[config.mk]
export PLATFORM = asap7
export DESIGN_NAME = rand_sampler
export DESIGN_NICKNAME = d
export VERILOG_FILES = /design/src/rtl/rand_sampler.sv
export SDC_FILE = /design/constraint.sdc
export NUM_CORES = 1
export LEC_CHECK = 0
export BUFFER_PORTS_ARGS = -buffer_cell BUFx4_ASAP7_75t_R
export CAP_MARGIN = 20
export CORE_MARGIN = 0.75
export CORE_UTILIZATION = 55
export CORNER = WC
export DETAILED_ROUTE_END_ITERATION = 10
export GPL_TIMING_DRIVEN = 0
export PLACE_DENSITY_LB_ADDON = 0.25
export SYNTH_ARGS = -nofsm -noshare
export SYNTH_HDL_FRONTEND = slang
export SYNTH_SLANG_ARGS = --single-unit
[constraint.sdc]
# times in ps, capacitances in fF
create_clock -name clk -period 650 [get_ports clk]
set_input_delay 130 -clock clk [delete_from_list [all_inputs] [get_ports clk]]
set_output_delay 130 -clock clk [all_outputs]
set_load 1 [all_outputs]
[src/rtl/rand_sampler.sv]
// ============================================================================
// Module   : rand_sampler
// Brief    : Paces an 8-bit LFSR, captures each new value into a show-ahead
//            FIFO and delivers it over valid/ready with sticky overflow flag.
// Revision : 1.0
// ============================================================================
`default_nettype none

module rand_sampler #(
    parameter int WIDTH      = 8,
    parameter int DEPTH      = 4,
    parameter int SAMPLE_DIV = 10_000_000
) (
    input  logic                       clk,
    input  logic                       rst,
    input  logic                       start,
    input  logic                       stop,
    output logic                       lfsr_en,
    input  logic [WIDTH-1:0]           rand_in,
    output logic [WIDTH-1:0]           out_data,
    output logic                       out_valid,
    input  logic                       out_ready,
    output logic [$clog2(DEPTH+1)-1:0] count,
    output logic                       overflow,
    output logic                       busy
);

    localparam int c_PTR_W = $clog2(DEPTH);
    localparam int c_CNT_W = $clog2(DEPTH + 1);
    localparam int c_DIV_W = (SAMPLE_DIV > 1) ? $clog2(SAMPLE_DIV) : 1;

    localparam logic [c_DIV_W-1:0] c_DIV_LAST = c_DIV_W'(SAMPLE_DIV - 1);
    localparam logic [c_CNT_W-1:0] c_FULL     = c_CNT_W'(DEPTH);
    localparam logic [c_PTR_W-1:0] c_PTR_ONE  = c_PTR_W'(1);
    localparam logic [c_CNT_W-1:0] c_CNT_ONE  = c_CNT_W'(1);

    typedef enum logic [1:0] {
        ST_IDLE   = 2'd0,
        ST_WAIT   = 2'd1,
        ST_SAMPLE = 2'd2
    } state_t;

    state_t             r_state;
    logic [c_DIV_W-1:0] r_div;
    logic [WIDTH-1:0]   r_mem [DEPTH];
    logic [c_PTR_W-1:0] r_wr_ptr;
    logic [c_PTR_W-1:0] r_rd_ptr;
    logic [c_CNT_W-1:0] r_count;
    logic               r_overflow;

    logic w_pop;
    logic w_full;
    logic w_sample;
    logic w_push;

    assign w_pop    = (r_count != '0) && out_ready;
    assign w_full   = (r_count == c_FULL);
    assign w_sample = (r_state == ST_SAMPLE);
    // A pop in the same cycle frees a slot, so a full FIFO still accepts.
    assign w_push   = w_sample && (!w_full || w_pop);

    assign lfsr_en   = (r_state == ST_WAIT) && (r_div == c_DIV_LAST);
    assign busy      = (r_state != ST_IDLE);
    assign out_valid = (r_count != '0);
    assign out_data  = r_mem[r_rd_ptr];
    assign count     = r_count;
    assign overflow  = r_overflow;

    always_ff @(posedge clk or posedge rst) begin
        if (rst) begin
            r_state <= ST_IDLE;
            r_div   <= '0;
        end else begin
            case (r_state)
                ST_IDLE: begin
                    r_div <= '0;
                    if (start && !stop) begin
                        r_state <= ST_WAIT;
                    end
                end
                ST_WAIT: begin
                    if (stop) begin
                        r_state <= ST_IDLE;
                        r_div   <= '0;
                    end else if (r_div == c_DIV_LAST) begin
                        r_state <= ST_SAMPLE;
                        r_div   <= '0;
                    end else begin
                        r_div <= r_div + c_DIV_W'(1);
                    end
                end
                ST_SAMPLE: begin
                    r_div   <= '0;
                    r_state <= stop ? ST_IDLE : ST_WAIT;
                end
                default: begin
                    r_state <= ST_IDLE;
                    r_div   <= '0;
                end
            endcase
        end
    end

    always_ff @(posedge clk or posedge rst) begin
        if (rst) begin
            for (int i = 0; i < DEPTH; i++) begin
                r_mem[i] <= '0;
            end
            r_wr_ptr   <= '0;
            r_rd_ptr   <= '0;
            r_count    <= '0;
            r_overflow <= 1'b0;
        end else begin
            if (w_push) begin
                r_mem[r_wr_ptr] <= rand_in;
                r_wr_ptr        <= r_wr_ptr + c_PTR_ONE;
            end
            if (w_pop) begin
                r_rd_ptr <= r_rd_ptr + c_PTR_ONE;
            end
            case ({w_push, w_pop})
                2'b10:   r_count <= r_count + c_CNT_ONE;
                2'b01:   r_count <= r_count - c_CNT_ONE;
                default: r_count <= r_count;
            endcase
            if (w_sample && w_full && !w_pop) begin
                r_overflow <= 1'b1;
            end
        end
    end

endmodule

`default_nettype wire

-- After elaboration in Yosys (flattened, before gate mapping)
Cells that the tools add are included.
- register bits: 66
- input port bits: 13
- output and inout port bits: 15
- add/sub/neg operators: 5
- $lt $le $gt $ge: 3
- equal/unequal tests: 8
- multiplexer cells: 15
- bitwise logic cells: 2
- reduce and logical (&&, ||, !) cells: 16
- operators with widths (operator ; number):
    $mux W24 ; 3
    $bwmux W32 ; 1
    $add A24 B1 Y24 const B ; 1
    $eq A24 B24 Y1 const B ; 1
    $mux W8 ; 3
    $bmux W8 S2 ; 1
    $demux W8 S2 ; 1
    $logic_and A1 B1 Y1 ; 7
    $ge A3 B3 Y1 const B ; 2
    $mux W2 ; 3
    $not A2 Y3 ; 2
    $pmux W2 S3 ; 1
    $pmux W3 S2 ; 1
    $add A2 B1 Y2 const B ; 2
    $eq A2 B1 Y1 const B ; 2
    $eq A2 B2 Y1 const B ; 2
    $reduce_bool A2 Y1 ; 2
    $add A3 B1 Y3 const B ; 1
    $eq A3 B3 Y1 const B ; 1
    $logic_not A1 Y1 ; 3
    $lt A3 B1 Y1 const B ; 1
    $ne A3 B2 Y1 const B ; 1
    $reduce_bool A3 Y1 ; 1
    $sub A3 B1 Y3 const B ; 1
    5 further kinds ; 5

-- Logic depth before layout (Yosys ltp)
Gate-level depths: netlist of the first run.
- word-level depth: 6
- gate-level depth with buffers: 8
- depth with buffers taken out: 5

-- Worst setup path before layout of the first run
OpenSTA, ideal clock, no wires.
- path kind: reg2reg
- start point: register r_div[0]
- end point: register r_div[21]
- data arrival time: 463.9 ps
- slack: 151.0 ps
- cell stages (with the launch flop): 7
- buffers on the path: 1
- cells stage by stage: DFFASRHQNx1 > OR5x1 > OR5x2 > BUFx6f > OR5x1 > NAND2x1 > AND3x2
- longest elaborated chain between the ends: 4
- elaborated cells between the ends (all ways): 5
- RTL lines (element ; line ; text):
    start: declaration ; 44 ; logic [c_DIV_W-1:0] r_div;
    start signal: assignment ; 89 ; r_div <= r_div + c_DIV_W'(1);
    $add A24 B1 Y24 or $eq A24 B24 Y1 (tied branches) ; 89, 85 ;
    $mux W24 * ; 85 ; end else if (r_div == c_DIV_LAST) begin
    $mux W24 * ; 82 ; if (stop) begin
    $mux W24 * ; 74 ; case (r_state)
Every way passes the cells marked *; elsewhere a longest branch is shown, timed or not.
A chain may end at the register's enable or synchronous reset.

-- Worst setup path after layout of the first run
- start point: register r_div[0]
- end point: output lfsr_en
- longest elaborated chain between the ends: 2
- RTL lines (element ; line ; text):
    $eq A24 B24 Y1 ; 62 ; assign lfsr_en = (r_state == ST_WAIT) && (r_div == c_DIV_LAST);
    $logic_and A1 B1 Y1 ; 62 ;
    end: declaration ; 18 ; output logic lfsr_en,
No other way between the ends.

==> impl_results.rst, run 1 <==
.. list-table::
   :header-rows: 1

   * - Metric
     - Value
   * - Hold buffers post-CTS
     - 0
   * - Post-synth ARST share
     - 100%
   * - Critical path capture point type
     - output pin
   * - Buffer levels on the longest clock path
     - 2
   * - Hold WC Path Type
     - input pin to async pin
   * - DR DRC count
     - 0
   * - M2 layer wirelength in the final routing
     - 305 µm
   * - Yosys top cell area share
     - between 50% and 60%
   * - Dominant cells by area after synthesis
     - DFFASRHQNx1 50%, NAND2x1 10%, OA21x2 7.4%
   * - Kind of cell with the highest combined delay on the critical path
     - simple AND/OR/NAND/NOR gates
   * - Core box area
     - 89.8 µm²
   * - Wire length of the first global-routing pass
     - around 1400 µm
   * - Critical path class
     - flop to output pin
   * - # rows
     - 35
   * - Die height
     - between 10 and 15 µm
   * - Port-buffer cells
     - 27
   * - Startpoint type of the worst setup path
     - flop
   * - Number of placed instances, taps included
     - a little over 500
   * - Number of endpoints failing setup at the final stage
     - 0
   * - Final Skew
     - around 8.5 ps
   * - Buf+Inv Stages, Crit Path
     - 2
   * - Area of the mapped netlist
     - about 50 µm²
   * - Share of the yosys chip area belonging to registers
     - 50.2%
   * - Max_cap viols
     - 0
   * - Final cell count without fillers
     - 520
   * - Total length of routed M4 wires
     - between 60 and 70 µm
   * - Signed area change from the synthesized netlist to the final layout
     - 19.7%
   * - Combinational family with the most area after synthesis
     - simple AND/OR/NAND/NOR gates
   * - Number of unique standard cell types used by synthesis
     - 29
   * - Worst skew pair latency
     - between 90 and 100 ps
   * - Nets@finish
     - 460
   * - Hold Fails Final Rpt
     - 0
   * - Total M3 wirelength after detailed routing
     - about 450 µm
   * - Biggest area consumer among synthesized cells
     - DFFASRHQNx1
   * - Fraction of the mapped netlist area in simple logic gates
     - a little over a quarter
   * - CP arrival
     - between 400 and 500 ps
   * - CTS HTree Levels
     - 3
   * - Required time at the endpoint of the critical path
     - 520 ps
   * - Fraction of layout cells with a size suffix above 1
     - between 30% and 40%
   * - CTS tree
     - done
   * - Mean area per synthesized cell
     - 0.146 µm²
   * - Area share of xor/xnor cells in the synthesized design
     - a little under 3%
   * - WL final
     - ~850 µm
   * - Count of routing violations after the opening detailed-route iteration
     - 59
   * - Adder-cell share of the synthesized area
     - 0%
   * - Count of pins over their slew limit
     - 0
   * - FMAX
     - approximately 1600 MHz
   * - GPL Wtd Cong
     - 0.548
   * - Number of instances in the synthesized netlist
     - around 340
   * - Top fanout value on the critical path
     - 6
   * - Worst path cell trace
     - OR4x1 > INVx1 > AND4x1 > AND3x1 > BUFx4
   * - Total negative slack for setup checks
     - 0 ps
   * - Worst vdd ir
     - between 1000 and 1500 µV
   * - CTS Root Buffer Type
     - BUFx2
   * - Post-CTS setup buffer count
     - 0
   * - Slowest stage cell on the critical path
     - DFFASRHQNx1
   * - Transition time of the tightest slew-check pin
     - between 100 and 150 ps
   * - Num ports
     - 28
   * - Routed length per placed instance
     - 1.64 µm
   * - Overall overflow remaining after global route
     - 0
   * - Layout filler cell count
     - approximately 480
   * - Complex-gate fraction of the synthesized area
     - about 15%
   * - Leakage power summed over all cells
     - roughly 570 nW
   * - Drt first pass iters
     - 2
   * - Count of antenna diodes in the layout
     - 0
   * - Total GRT Usage
     - between 9 and 10%
   * - Post-cts repair resize count
     - 0
   * - RSZ-0062 raised after global routing
     - false
   * - Period utilisation layout
     - 95.9%
   * - Starting Density
     - around 56%
   * - Largest net degree at the start of global routing
     - 20
   * - Pwr Density
     - ~3700 mW/mm²
   * - Reg clk slew, reported paths
     - between 50 and 60 ps
   * - TritonCTS Buffers
     - 9
   * - Sink Count
     - 66
   * - Count of state elements after synthesis
     - 66
   * - Most frequently used flop master after synthesis
     - DFFASRHQNx1
   * - Clock period minus worst slack
     - between 600 and 700 ps
   * - Worst-case headroom to the max-slew limit
     - approximately two thirds
   * - Chip Width
     - about 11 µm
   * - Via count of the first global-routing pass
     - between 3,000 and 4,000
   * - DR vias
     - between 3,000 and 4,000
   * - Result of the run
     - finished clean
   * - Remaining antenna violation count
     - 0
   * - Average via count per standard cell
     - between 6 and 7
   * - Die ar.
     - 121 µm²
   * - Max stage delay on crit path
     - ~130 ps
   * - DP HPWL
     - about 600 µm
   * - Yosys warns
     - 1
[report_power, final]
part	total [W]	internal, W	leakage [nW]	switching, W
clock network	0.0000605	0.0000286	24.0	0.0000318
logic	0.0000861	0.0000472	398	0.0000385
registers	0.0000736	0.0000707	145	0.00000277
total	0.000220	0.000147	567	0.0000731
[final timing paths]
kind                                            start                endpoint  slack [ps]  depth (start not counted)
max in group asynchronous                         rst      r_div[4]$_DFF_PP0_         449                          4
worst min register to register  r_mem[26]$_DFFE_PP0P_   r_mem[26]$_DFFE_PP0P_         102                          2
worst max register to register     r_div[0]$_DFF_PP0_     r_div[21]$_DFF_PP0_         116                          6
worst max-delay path               r_div[0]$_DFF_PP0_                 lfsr_en          27                          5
worst min-delay path                              rst     r_div[18]$_DFF_PP0_          56                          2
min in group clk                                 stop  r_state[0]$_DFFE_PP0P_          72                          3
[cells by family (layout without fill, tap and decap cells)]
family,after synthesis,count (layout)
AND/OR/NAND/NOR,145,145
AO/OA/AOI/OAI,71,71
flip-flops,66,66
buffers and inverters,49,93
XOR/XNOR,9,9
other,1,66
[per-layer routing]
| metal | track usage (%) | share of wire, % |
|---|---|---|
| M7 | 0 | 0 |
| M4 | 1.81 | 7.9 |
| M6 | 0 | 0 |
| M2 | 20.3 | 36 |
| M3 | 19.3 | 53 |
| M5 | 2.60 | 2.7 |
[through the flow]
step	worst slack (ps)	area [µm²]	power, W	hold slack [ps]	util, %
after floorplan	151	52.7	0.000135	100	-
after global placement	97.7	57.5	0.000161	103	64.0
after detailed placement	129	58.2	0.000162	103	64.8
after CTS	26.5	59.7	0.000221	54.7	66.4
after global routing	6.05	59.7	0.000228	50.4	66.4
final	27.0	59.7	0.000220	56.3	66.4
[sequential cells by signal (all words and copies together) (netlist names)]
signal and flops:
count 3, overflow 1, r_div 24, r_mem 32, r_rd_ptr 2, r_state 2, r_wr_ptr 2
[cell type report]
class	count	area, µm²	area share [%]
sequential	66	25.0	41.9
clock buffer	13	1.39	2.32
clock inverter	1	0.0875	0.147
tie	66	2.89	4.84
multi-input combinational	225	22.0	37.0
timing repair buffer	30	3.43	5.74
buffer	18	1.39	2.32
inverter	31	1.39	2.32
tap	70	2.04	3.42
[cell usage after synthesis, types with 4 or more instances]
library cell   n
OA21x2        36
OR2x2          4
OR3x1         16
AND2x2        10
OA211x2        9
XOR2x2         4
BUFx2         17
AND3x1        20
INVx1         31
NOR2x1        15
OAI21x1        5
DFFASRHQNx1   66
XNOR2x2        5
AO21x1        18
AND4x1         7
NAND2x1       58
OR4x1          4
[layout by cell type, fill, tap and decap left out]
cell | Yosys | layout
DFFASRHQNx1 | 66 | 66
TIEHIx1 | 1 | 66
NAND2x1 | 58 | 58
OA21x2 | 36 | 36
INVx1 | 31 | 30
BUFx4 | 0 | 27
BUFx2 | 17 | 26
AND3x1 | 20 | 20
AO21x1 | 18 | 18
OR3x1 | 16 | 16
NOR2x1 | 15 | 15
AND2x2 | 10 | 10
OA211x2 | 9 | 9
AND4x1 | 7 | 7
XNOR2x2 | 5 | 5
OAI21x1 | 5 | 5
OR2x2 | 4 | 4
OR4x1 | 4 | 4
XOR2x2 | 4 | 4
BUFx8 | 0 | 3
AOI21x1 | 2 | 2
OR5x1 | 2 | 2
OR4x2 | 2 | 2
OR2x4 | 2 | 2
BUFx10 | 0 | 2
BUFx12 | 0 | 2
NAND3x1 | 1 | 1
AO211x2 | 1 | 1
AND5x1 | 1 | 1
NOR3x1 | 1 | 1
OR5x2 | 1 | 1
BUFx6f | 1 | 1
AND3x2 | 1 | 1
INVx3 | 0 | 1
INVx4 | 0 | 1
[worst reg2reg max path: cells and delay by family (launching register included)]
family,cells,stage delay (ps)
buffers and inverters,1,40
and+or+nand+nor,5,335
DFF,1,131
Note: power is estimated with default switching activity, not from simulation.
==> inputs of run 2 (changes only) <==
Settings changed: BUFFER_PORTS_ARGS -buffer_cell BUFx4_ASAP7_75t_R to default, CORE_UTILIZATION 55 to 43, CTS_BUF_LIST from default to BUFx4_ASAP7_75t_R, DONT_BUFFER_PORTS from default to 1.
==> impl_results.rst, run 2 (synthesis gave the netlist of run 1 again) <==
.. list-table::
   :header-rows: 1

   * - Metric
     - Value
   * - Result of the run
     - finished clean (unchanged)
   * - Min Hold Slack
     - 22.8 ps (was 56.3 ps)
   * - RSZ-0062 raised after global routing
     - false (unchanged)
   * - Starting Density
     - 44.1% (was 55.5%)
   * - CP arrival
     - 453 ps (was 493 ps)
   * - Max FFs per register
     - 32 (unchanged)
   * - Count of pins over their slew limit
     - 0 (unchanged)
   * - Clock period minus worst slack
     - 583 ps (was 623 ps)
   * - Post-cts repair resize count
     - 0 (unchanged)
   * - Buffer levels on the longest clock path
     - 2 (unchanged)
   * - Clock share of power
     - 28.4% (was 27.5%)
   * - Routed length per placed instance
     - 1.77 µm (was 1.64 µm)
   * - Critical path class
     - flop to output pin (unchanged)
   * - Cell area reported after detailed placement
     - 55.6 µm² (was 58.2 µm²)
   * - DR vias
     - 3,205 (was 3,361)
   * - Slowest stage cell on the critical path
     - DFFASRHQNx1 (unchanged)
   * - Pwr Density
     - 3490 mW/mm² (was 3690 mW/mm²)
   * - Combinational group share of total power
     - 34.3% (was 39.1%)
   * - Count of routing violations after the opening detailed-route iteration
     - 92 (was 59)
   * - Core box area
     - 113 µm² (was 89.8 µm²)
   * - Die ar.
     - 150 µm² (was 121 µm²)
   * - CTS tree
     - done (unchanged)
   * - Power share of the sequential group
     - 37.3% (was 33.4%)
   * - Num ports
     - 28 (unchanged)
   * - Worst skew pair latency
     - 89 ps (was 93 ps)
   * - Number of placed instances, taps included
     - 486 (was 506)
   * - Via count of the first global-routing pass
     - 3,043 (was 3,107)
   * - Net switching fraction of the power
     - 35.3% (was 33.2%)
   * - TritonCTS Buffers
     - 9 (unchanged)
   * - Largest net degree at the start of global routing
     - 29 (was 20)
   * - Count of antenna diodes in the layout
     - 0 (unchanged)
   * - DR DRC count
     - 0 (unchanged)
   * - Final non-filler cell area
     - 57.0 µm² (was 59.7 µm²)
   * - Leading cell types in the layout, fill and taps excluded
     - 66 x DFFASRHQNx1, 66 x TIEHIx1, 58 x NAND2x1 (unchanged)
   * - FMAX
     - 1710 MHz (was 1610 MHz)
   * - Chip Width
     - 12.3 µm (was 11.0 µm)
   * - Worst vdd ir
     - 2250 µV (was 1480 µV)
   * - Register with the most flip-flops
     - r_mem (unchanged)
   * - Reg clk slew, reported paths
     - 32 ps (was 50 ps)
   * - Average via count per standard cell
     - 6.40 (was 6.46)
   * - Final cell count without fillers
     - 501 (was 520)
   * - Startpoint type of the worst setup path
     - flop (unchanged)
   * - Required time at the endpoint of the critical path
     - 520 ps (about the same)
   * - Sink Count
     - 66 (unchanged)
   * - Leakage power summed over all cells
     - 508 nW (was 567 nW)
   * - Post-CTS setup buffer count
     - 0 (unchanged)
   * - WL final
     - 885 µm (was 851 µm)
   * - Hold Fails Final Rpt
     - 0 (unchanged)
   * - Fraction of layout cells with a size suffix above 1
     - 26.2% (was 30.7%)
   * - Port-buffer cells
     - 0 (was 27)
   * - Max_cap viols
     - 0 (unchanged)
   * - Net switching power of the design
     - 0.0000701 W (was 0.0000731 W)
   * - Signed area change from the synthesized netlist to the final layout
     - 14.4% (was 19.7%)
   * - Top fanout value on the critical path
     - 6 (unchanged)
   * - Drt first pass iters
     - 3 (was 2)
   * - Final Skew
     - 5.80 ps (was 8.50 ps)
   * - Total Power Consumption
     - 0.000199 W (was 0.000220 W)
   * - Worst-case headroom to the max-slew limit
     - 65.5% (was 66.1%)
   * - Nets@finish
     - 432 (was 460)
   * - Total negative slack for setup checks
     - 0 ps (unchanged)
   * - Die height
     - 12.3 µm (was 11.0 µm)
   * - Remaining antenna violation count
     - 0 (unchanged)
   * - DP HPWL
     - 611 µm (was 597 µm)
   * - Number of endpoints failing setup at the final stage
     - 0 (unchanged)
   * - Hold buffers post-CTS
     - 0 (unchanged)
   * - CTS Root Buffer Type
     - BUFx4 (was BUFx2)
   * - Max stage delay on crit path
     - 125 ps (was 131 ps)
   * - Internal cell power
     - 0.000128 W (was 0.000147 W)
   * - GPL Wtd Cong
     - 0.532 (was 0.548)
   * - Total GRT Usage
     - 7.58% (was 9.01%)
   * - Worst path cell trace
     - OR4x1 > INVx1 > AND4x1 > AND3x1 (was OR4x1 > INVx1 > AND4x1 > AND3x1 > BUFx4)
   * - Wire length of the first global-routing pass
     - 1450 µm (was 1420 µm)
   * - Hold WC Path Type
     - input pin to async pin (unchanged)
   * - Overall overflow remaining after global route
     - 0 (unchanged)
   * - Period utilisation layout
     - 89.8% (was 95.9%)
   * - # rows
     - 39 (was 35)
   * - Transition time of the tightest slew-check pin
     - 110 ps (was 108 ps)
   * - Critical path capture point type
     - output pin (unchanged)
   * - CTS HTree Levels
     - 3 (unchanged)
run 2: critical path, delay by kind of cell, from the launching register on:
family	cells	cell delay [ps]
buffers and inverters	1	23
flip-flops	1	125
AND/OR/NAND/NOR	3	216
run 2: final cells by class:
type                       count  area [µm²]
tie                           66        2.89
inverter                      31        1.39
sequential                    66        25.0
multi-input combinational    225        22.0
clock buffer                  11        1.12
buffer                        18        1.39
fill                         620        56.1
tap                           78        2.27
timing repair buffer           2       0.642
clock inverter                 4       0.248
run 2: through the flow:
step	util [%]	worst slack, ps
2_1_floorplan	-	151
3_3_place_gp	48.6	129
3_5_place_dp	49.2	125
4_1_cts	50.4	62.9
5_1_grt	50.4	52.0
6_report	50.4	66.6
run 2: path summary, 6_finish.rpt:
check                                   endpoint                  from  cells after the start  slack (ps)
max                                      lfsr_en    r_div[0]$_DFF_PP0_                      4          67
min                          r_div[10]$_DFF_PP0_                   rst                      1          23
max reg2reg                  r_div[21]$_DFF_PP0_    r_div[0]$_DFF_PP0_                      6         121
min reg2reg                 r_mem[2]$_DFFE_PP0P_  r_mem[2]$_DFFE_PP0P_                      2         102
max in group asynchronous  r_mem[27]$_DFFE_PP0P_                   rst                      3         499
min in group clk           r_mem[25]$_DFFE_PP0P_            rand_in[1]                      1          46
run 2: layer usage:
layer  GRT usage (%)  routed length [µm]  up-vias
M1                 -                   -     1223
M2              17.7                 352     1809
M3              14.7                 433      150
M4              2.31                  68       23
M5              2.64                  31        0
M6                 0                   0        0
M7                 0                   0        -
run 2: power by group through the flow:
| stage | sequential (W) | combinational, W | clock [W] |
|---|---|---|---|
| after floorplan | 0.0000756 | 0.0000592 | 0 |
| after global placement | 0.0000759 | 0.0000675 | 0 |
| after detailed placement | 0.0000759 | 0.0000688 | 0 |
| after CTS | 0.0000742 | 0.0000689 | 0.0000578 |
| after global routing | 0.0000743 | 0.0000723 | 0.0000607 |
| final | 0.0000741 | 0.0000682 | 0.0000565 |
==> inputs of run 3 (changes only) <==
--- a/config.mk
+++ b/config.mk
@@ -15,3 +15,2 @@
 export GPL_TIMING_DRIVEN = 0
-export PLACE_DENSITY_LB_ADDON = 0.25
 export SYNTH_ARGS = -nofsm -noshare
==> constraint.sdc (replaced) <==
# times in ps, capacitances in fF
create_clock -name clk -period 650 [get_ports clk]
set_input_delay 32.5 -clock clk [delete_from_list [all_inputs] [get_ports clk]]
set_output_delay 32.5 -clock clk [all_outputs]
set_load 1 [all_outputs]
==> impl_results.rst, run 3 (synthesis gave the netlist of run 1 again) <==
.. list-table::
   :header-rows: 1

   * - Metric
     - Value
   * - DP HPWL
     - 635 µm (was 611 µm)
   * - Number of endpoints failing setup at the final stage
     - 0 (unchanged)
   * - Overall overflow remaining after global route
     - 0 (unchanged)
   * - Count of routing violations after the opening detailed-route iteration
     - 50 (was 92)
   * - Register with the most flip-flops
     - r_mem (unchanged)
   * - Count of antenna diodes in the layout
     - 0 (unchanged)
   * - Worst-case headroom to the max-slew limit
     - 65.8% (was 65.5%)
   * - Period utilisation layout
     - 81.1% (was 89.8%)
   * - Required time at the endpoint of the critical path
     - 712 ps (was 520 ps)
   * - Transition time of the tightest slew-check pin
     - 109 ps (was 110 ps)
   * - Crit path launch
     - r_div[0]$_DFF_PP0_ (unchanged)
   * - Remaining antenna violation count
     - 0 (unchanged)
   * - GRT Max-Usage Layer
     - M2 (unchanged)
   * - Max FFs per register
     - 32 (unchanged)
   * - Critical path capture point type
     - flop (was output pin)
   * - Port-buffer cells
     - 0 (unchanged)
   * - Critical path class
     - flop to flop (was flop to output pin)
   * - Via count of the first global-routing pass
     - 3,163 (was 3,043)
   * - Final cell count without fillers
     - 535 (was 501)
   * - Wire length of the first global-routing pass
     - 1540 µm (was 1450 µm)
   * - Post-CTS setup buffer count
     - 0 (unchanged)
   * - TritonCTS Buffers
     - 9 (unchanged)
   * - Chip Width
     - 12.3 µm (unchanged)
   * - Core box area
     - 113 µm² (unchanged)
   * - Reg-to-reg setup timing slack
     - 123 ps (was 121 ps)
   * - Total negative slack for setup checks
     - 0 ps (unchanged)
   * - M2 Resource Use GR
     - 19.0% (was 17.7%)
   * - CTS HTree Levels
     - 3 (unchanged)
   * - RSZ-0062 raised after global routing
     - false (unchanged)
   * - Hold path cells
     - 3
   * - Leading cell types in the layout, fill and taps excluded
     - 66 x DFFASRHQNx1, 66 x TIEHIx1, 58 x NAND2x1 (unchanged)
   * - Result of the run
     - finished clean (unchanged)
   * - WL final
     - 938 µm (was 885 µm)
   * - Leakage power summed over all cells
     - 541 nW (was 508 nW)
   * - Hold Path Origin
     - rand_in[6]
   * - Hold WC Path Type
     - input pin to flop (was input pin to async pin)
   * - Drt first pass iters
     - 3 (unchanged)
   * - Sink Count
     - 66 (unchanged)
   * - Grt M4 use
     - 1.62% (was 2.31%)
   * - GPL Wtd Cong
     - 0.544 (was 0.532)
   * - Clock period minus worst slack
     - 527 ps (was 583 ps)
   * - Pwr Density
     - 3440 mW/mm² (was 3490 mW/mm²)
   * - Final Skew
     - 5.68 ps (was 5.80 ps)
   * - Signed area change from the synthesized netlist to the final layout
     - 19.3% (was 14.4%)
   * - Starting Density
     - 44.1% (unchanged)
   * - CTS Root Buffer Type
     - BUFx4 (unchanged)
   * - Die ar.
     - 150 µm² (unchanged)
   * - Top fanout value on the critical path
     - 10 (was 6)
   * - Die height
     - 12.3 µm (unchanged)
   * - Hold Fails Final Rpt
     - 0 (unchanged)
   * - Total GRT Usage
     - 8.06% (was 7.58%)
   * - Reg clk slew, reported paths
     - 32 ps (about the same)
   * - Reg2reg path depth
     - 6 (unchanged)
   * - DR DRC count
     - 0 (unchanged)
   * - CP arrival
     - 589 ps (was 453 ps)
   * - Nets@finish
     - 465 (was 432)
   * - Number of placed instances, taps included
     - 487 (was 486)
   * - Count of pins over their slew limit
     - 0 (unchanged)
   * - Routed length per placed instance
     - 1.75 µm (was 1.77 µm)
   * - Largest net degree at the start of global routing
     - 21 (was 29)
   * - Fraction of layout cells with a size suffix above 1
     - 31.7% (was 26.2%)
   * - Global routing usage on M3
     - 15.8% (was 14.7%)
   * - # rows
     - 39 (unchanged)
   * - Num ports
     - 28 (unchanged)
   * - Worst vdd ir
     - 1400 µV (was 2250 µV)
   * - Startpoint type of the worst setup path
     - flop (unchanged)
   * - Average via count per standard cell
     - 6.35 (was 6.40)
   * - Worst skew pair latency
     - 90 ps (was 89 ps)
   * - CTS tree
     - done (unchanged)
   * - Buffer levels on the longest clock path
     - 2 (unchanged)
   * - Startpoint of the worst register-to-register path
     - r_div[0]$_DFF_PP0_ (unchanged)
   * - FMAX
     - 1900 MHz (was 1710 MHz)
   * - Max_cap viols
     - 0 (unchanged)
   * - DR vias
     - 3,395 (was 3,205)
[run 3: routing by layer]
layer / vias to the layer above / routed length, µm
M4: 32 / 61
M5: 0 / 29
M7: - / 0
M1: 1290 / -
M2: 1932 / 382
M3: 141 / 465
M6: 0 / 0
[run 3: final timing paths]
| path | endpoint |
|---|---|
| max | r_div[21]$_DFF_PP0_ |
| min | r_mem[30]$_DFFE_PP0P_ |
| max reg2reg | r_div[21]$_DFF_PP0_ |
| min reg2reg | r_mem[2]$_DFFE_PP0P_ |
| max in group asynchronous | count[1]$_DFFE_PP0P_ |
| min in group asynchronous | r_mem[24]$_DFFE_PP0P_ |
[run 3: critical path, cell delays in order, from the launching register on]
cell and delay [ps]:
DFFASRHQNx1 125, OR5x1 87, OR5x2 101, BUFx6f 40, OR5x1 81, NAND2x1 21
AND3x2 43
[run 3: timing repair]
| item | CTS | global route |
|---|---|---|
| setup endpoints to repair | 0 | 0 |
| hold buffers | 32 | 0 |
| hold endpoints to repair | 82 | 0 |
| gates resized for setup | 0 | 0 |
[run 3: layout make-up]
class                   instances  area [µm²]
plain buffers                  18        1.39
repair buffers                 35        3.06
well taps                      78        2.27
flip-flops and latches         66        25.0
fillers                       622        53.7
tie cells                      66        2.89
clock buffers                  11        1.12
clock inverters                 5       0.292
multi-input cells             225        22.0
inverters                      31        1.39
[run 3: power breakdown]
part           total [W]  leakage [nW]  internal [W]  switching [W]
registers      0.0000740           145     0.0000711     0.00000280
logic          0.0000729           374     0.0000341      0.0000384
clock network  0.0000574          21.7     0.0000252      0.0000321
total           0.000204           541      0.000130      0.0000734
[run 3: through the flow]
stage                     util (%)  total power, W  hold WS [ps]  setup WS, ps  area (µm²)
after global routing          52.6        0.000213         0.963           111        59.5
after CTS                     52.6        0.000206          3.05           123        59.5
after floorplan                  -        0.000135          44.9           151        52.7
final                         52.6        0.000204          6.77           123        59.5
after detailed placement      49.2        0.000146          27.5           129        55.7
after global placement        48.6        0.000145          46.2           129        55.0
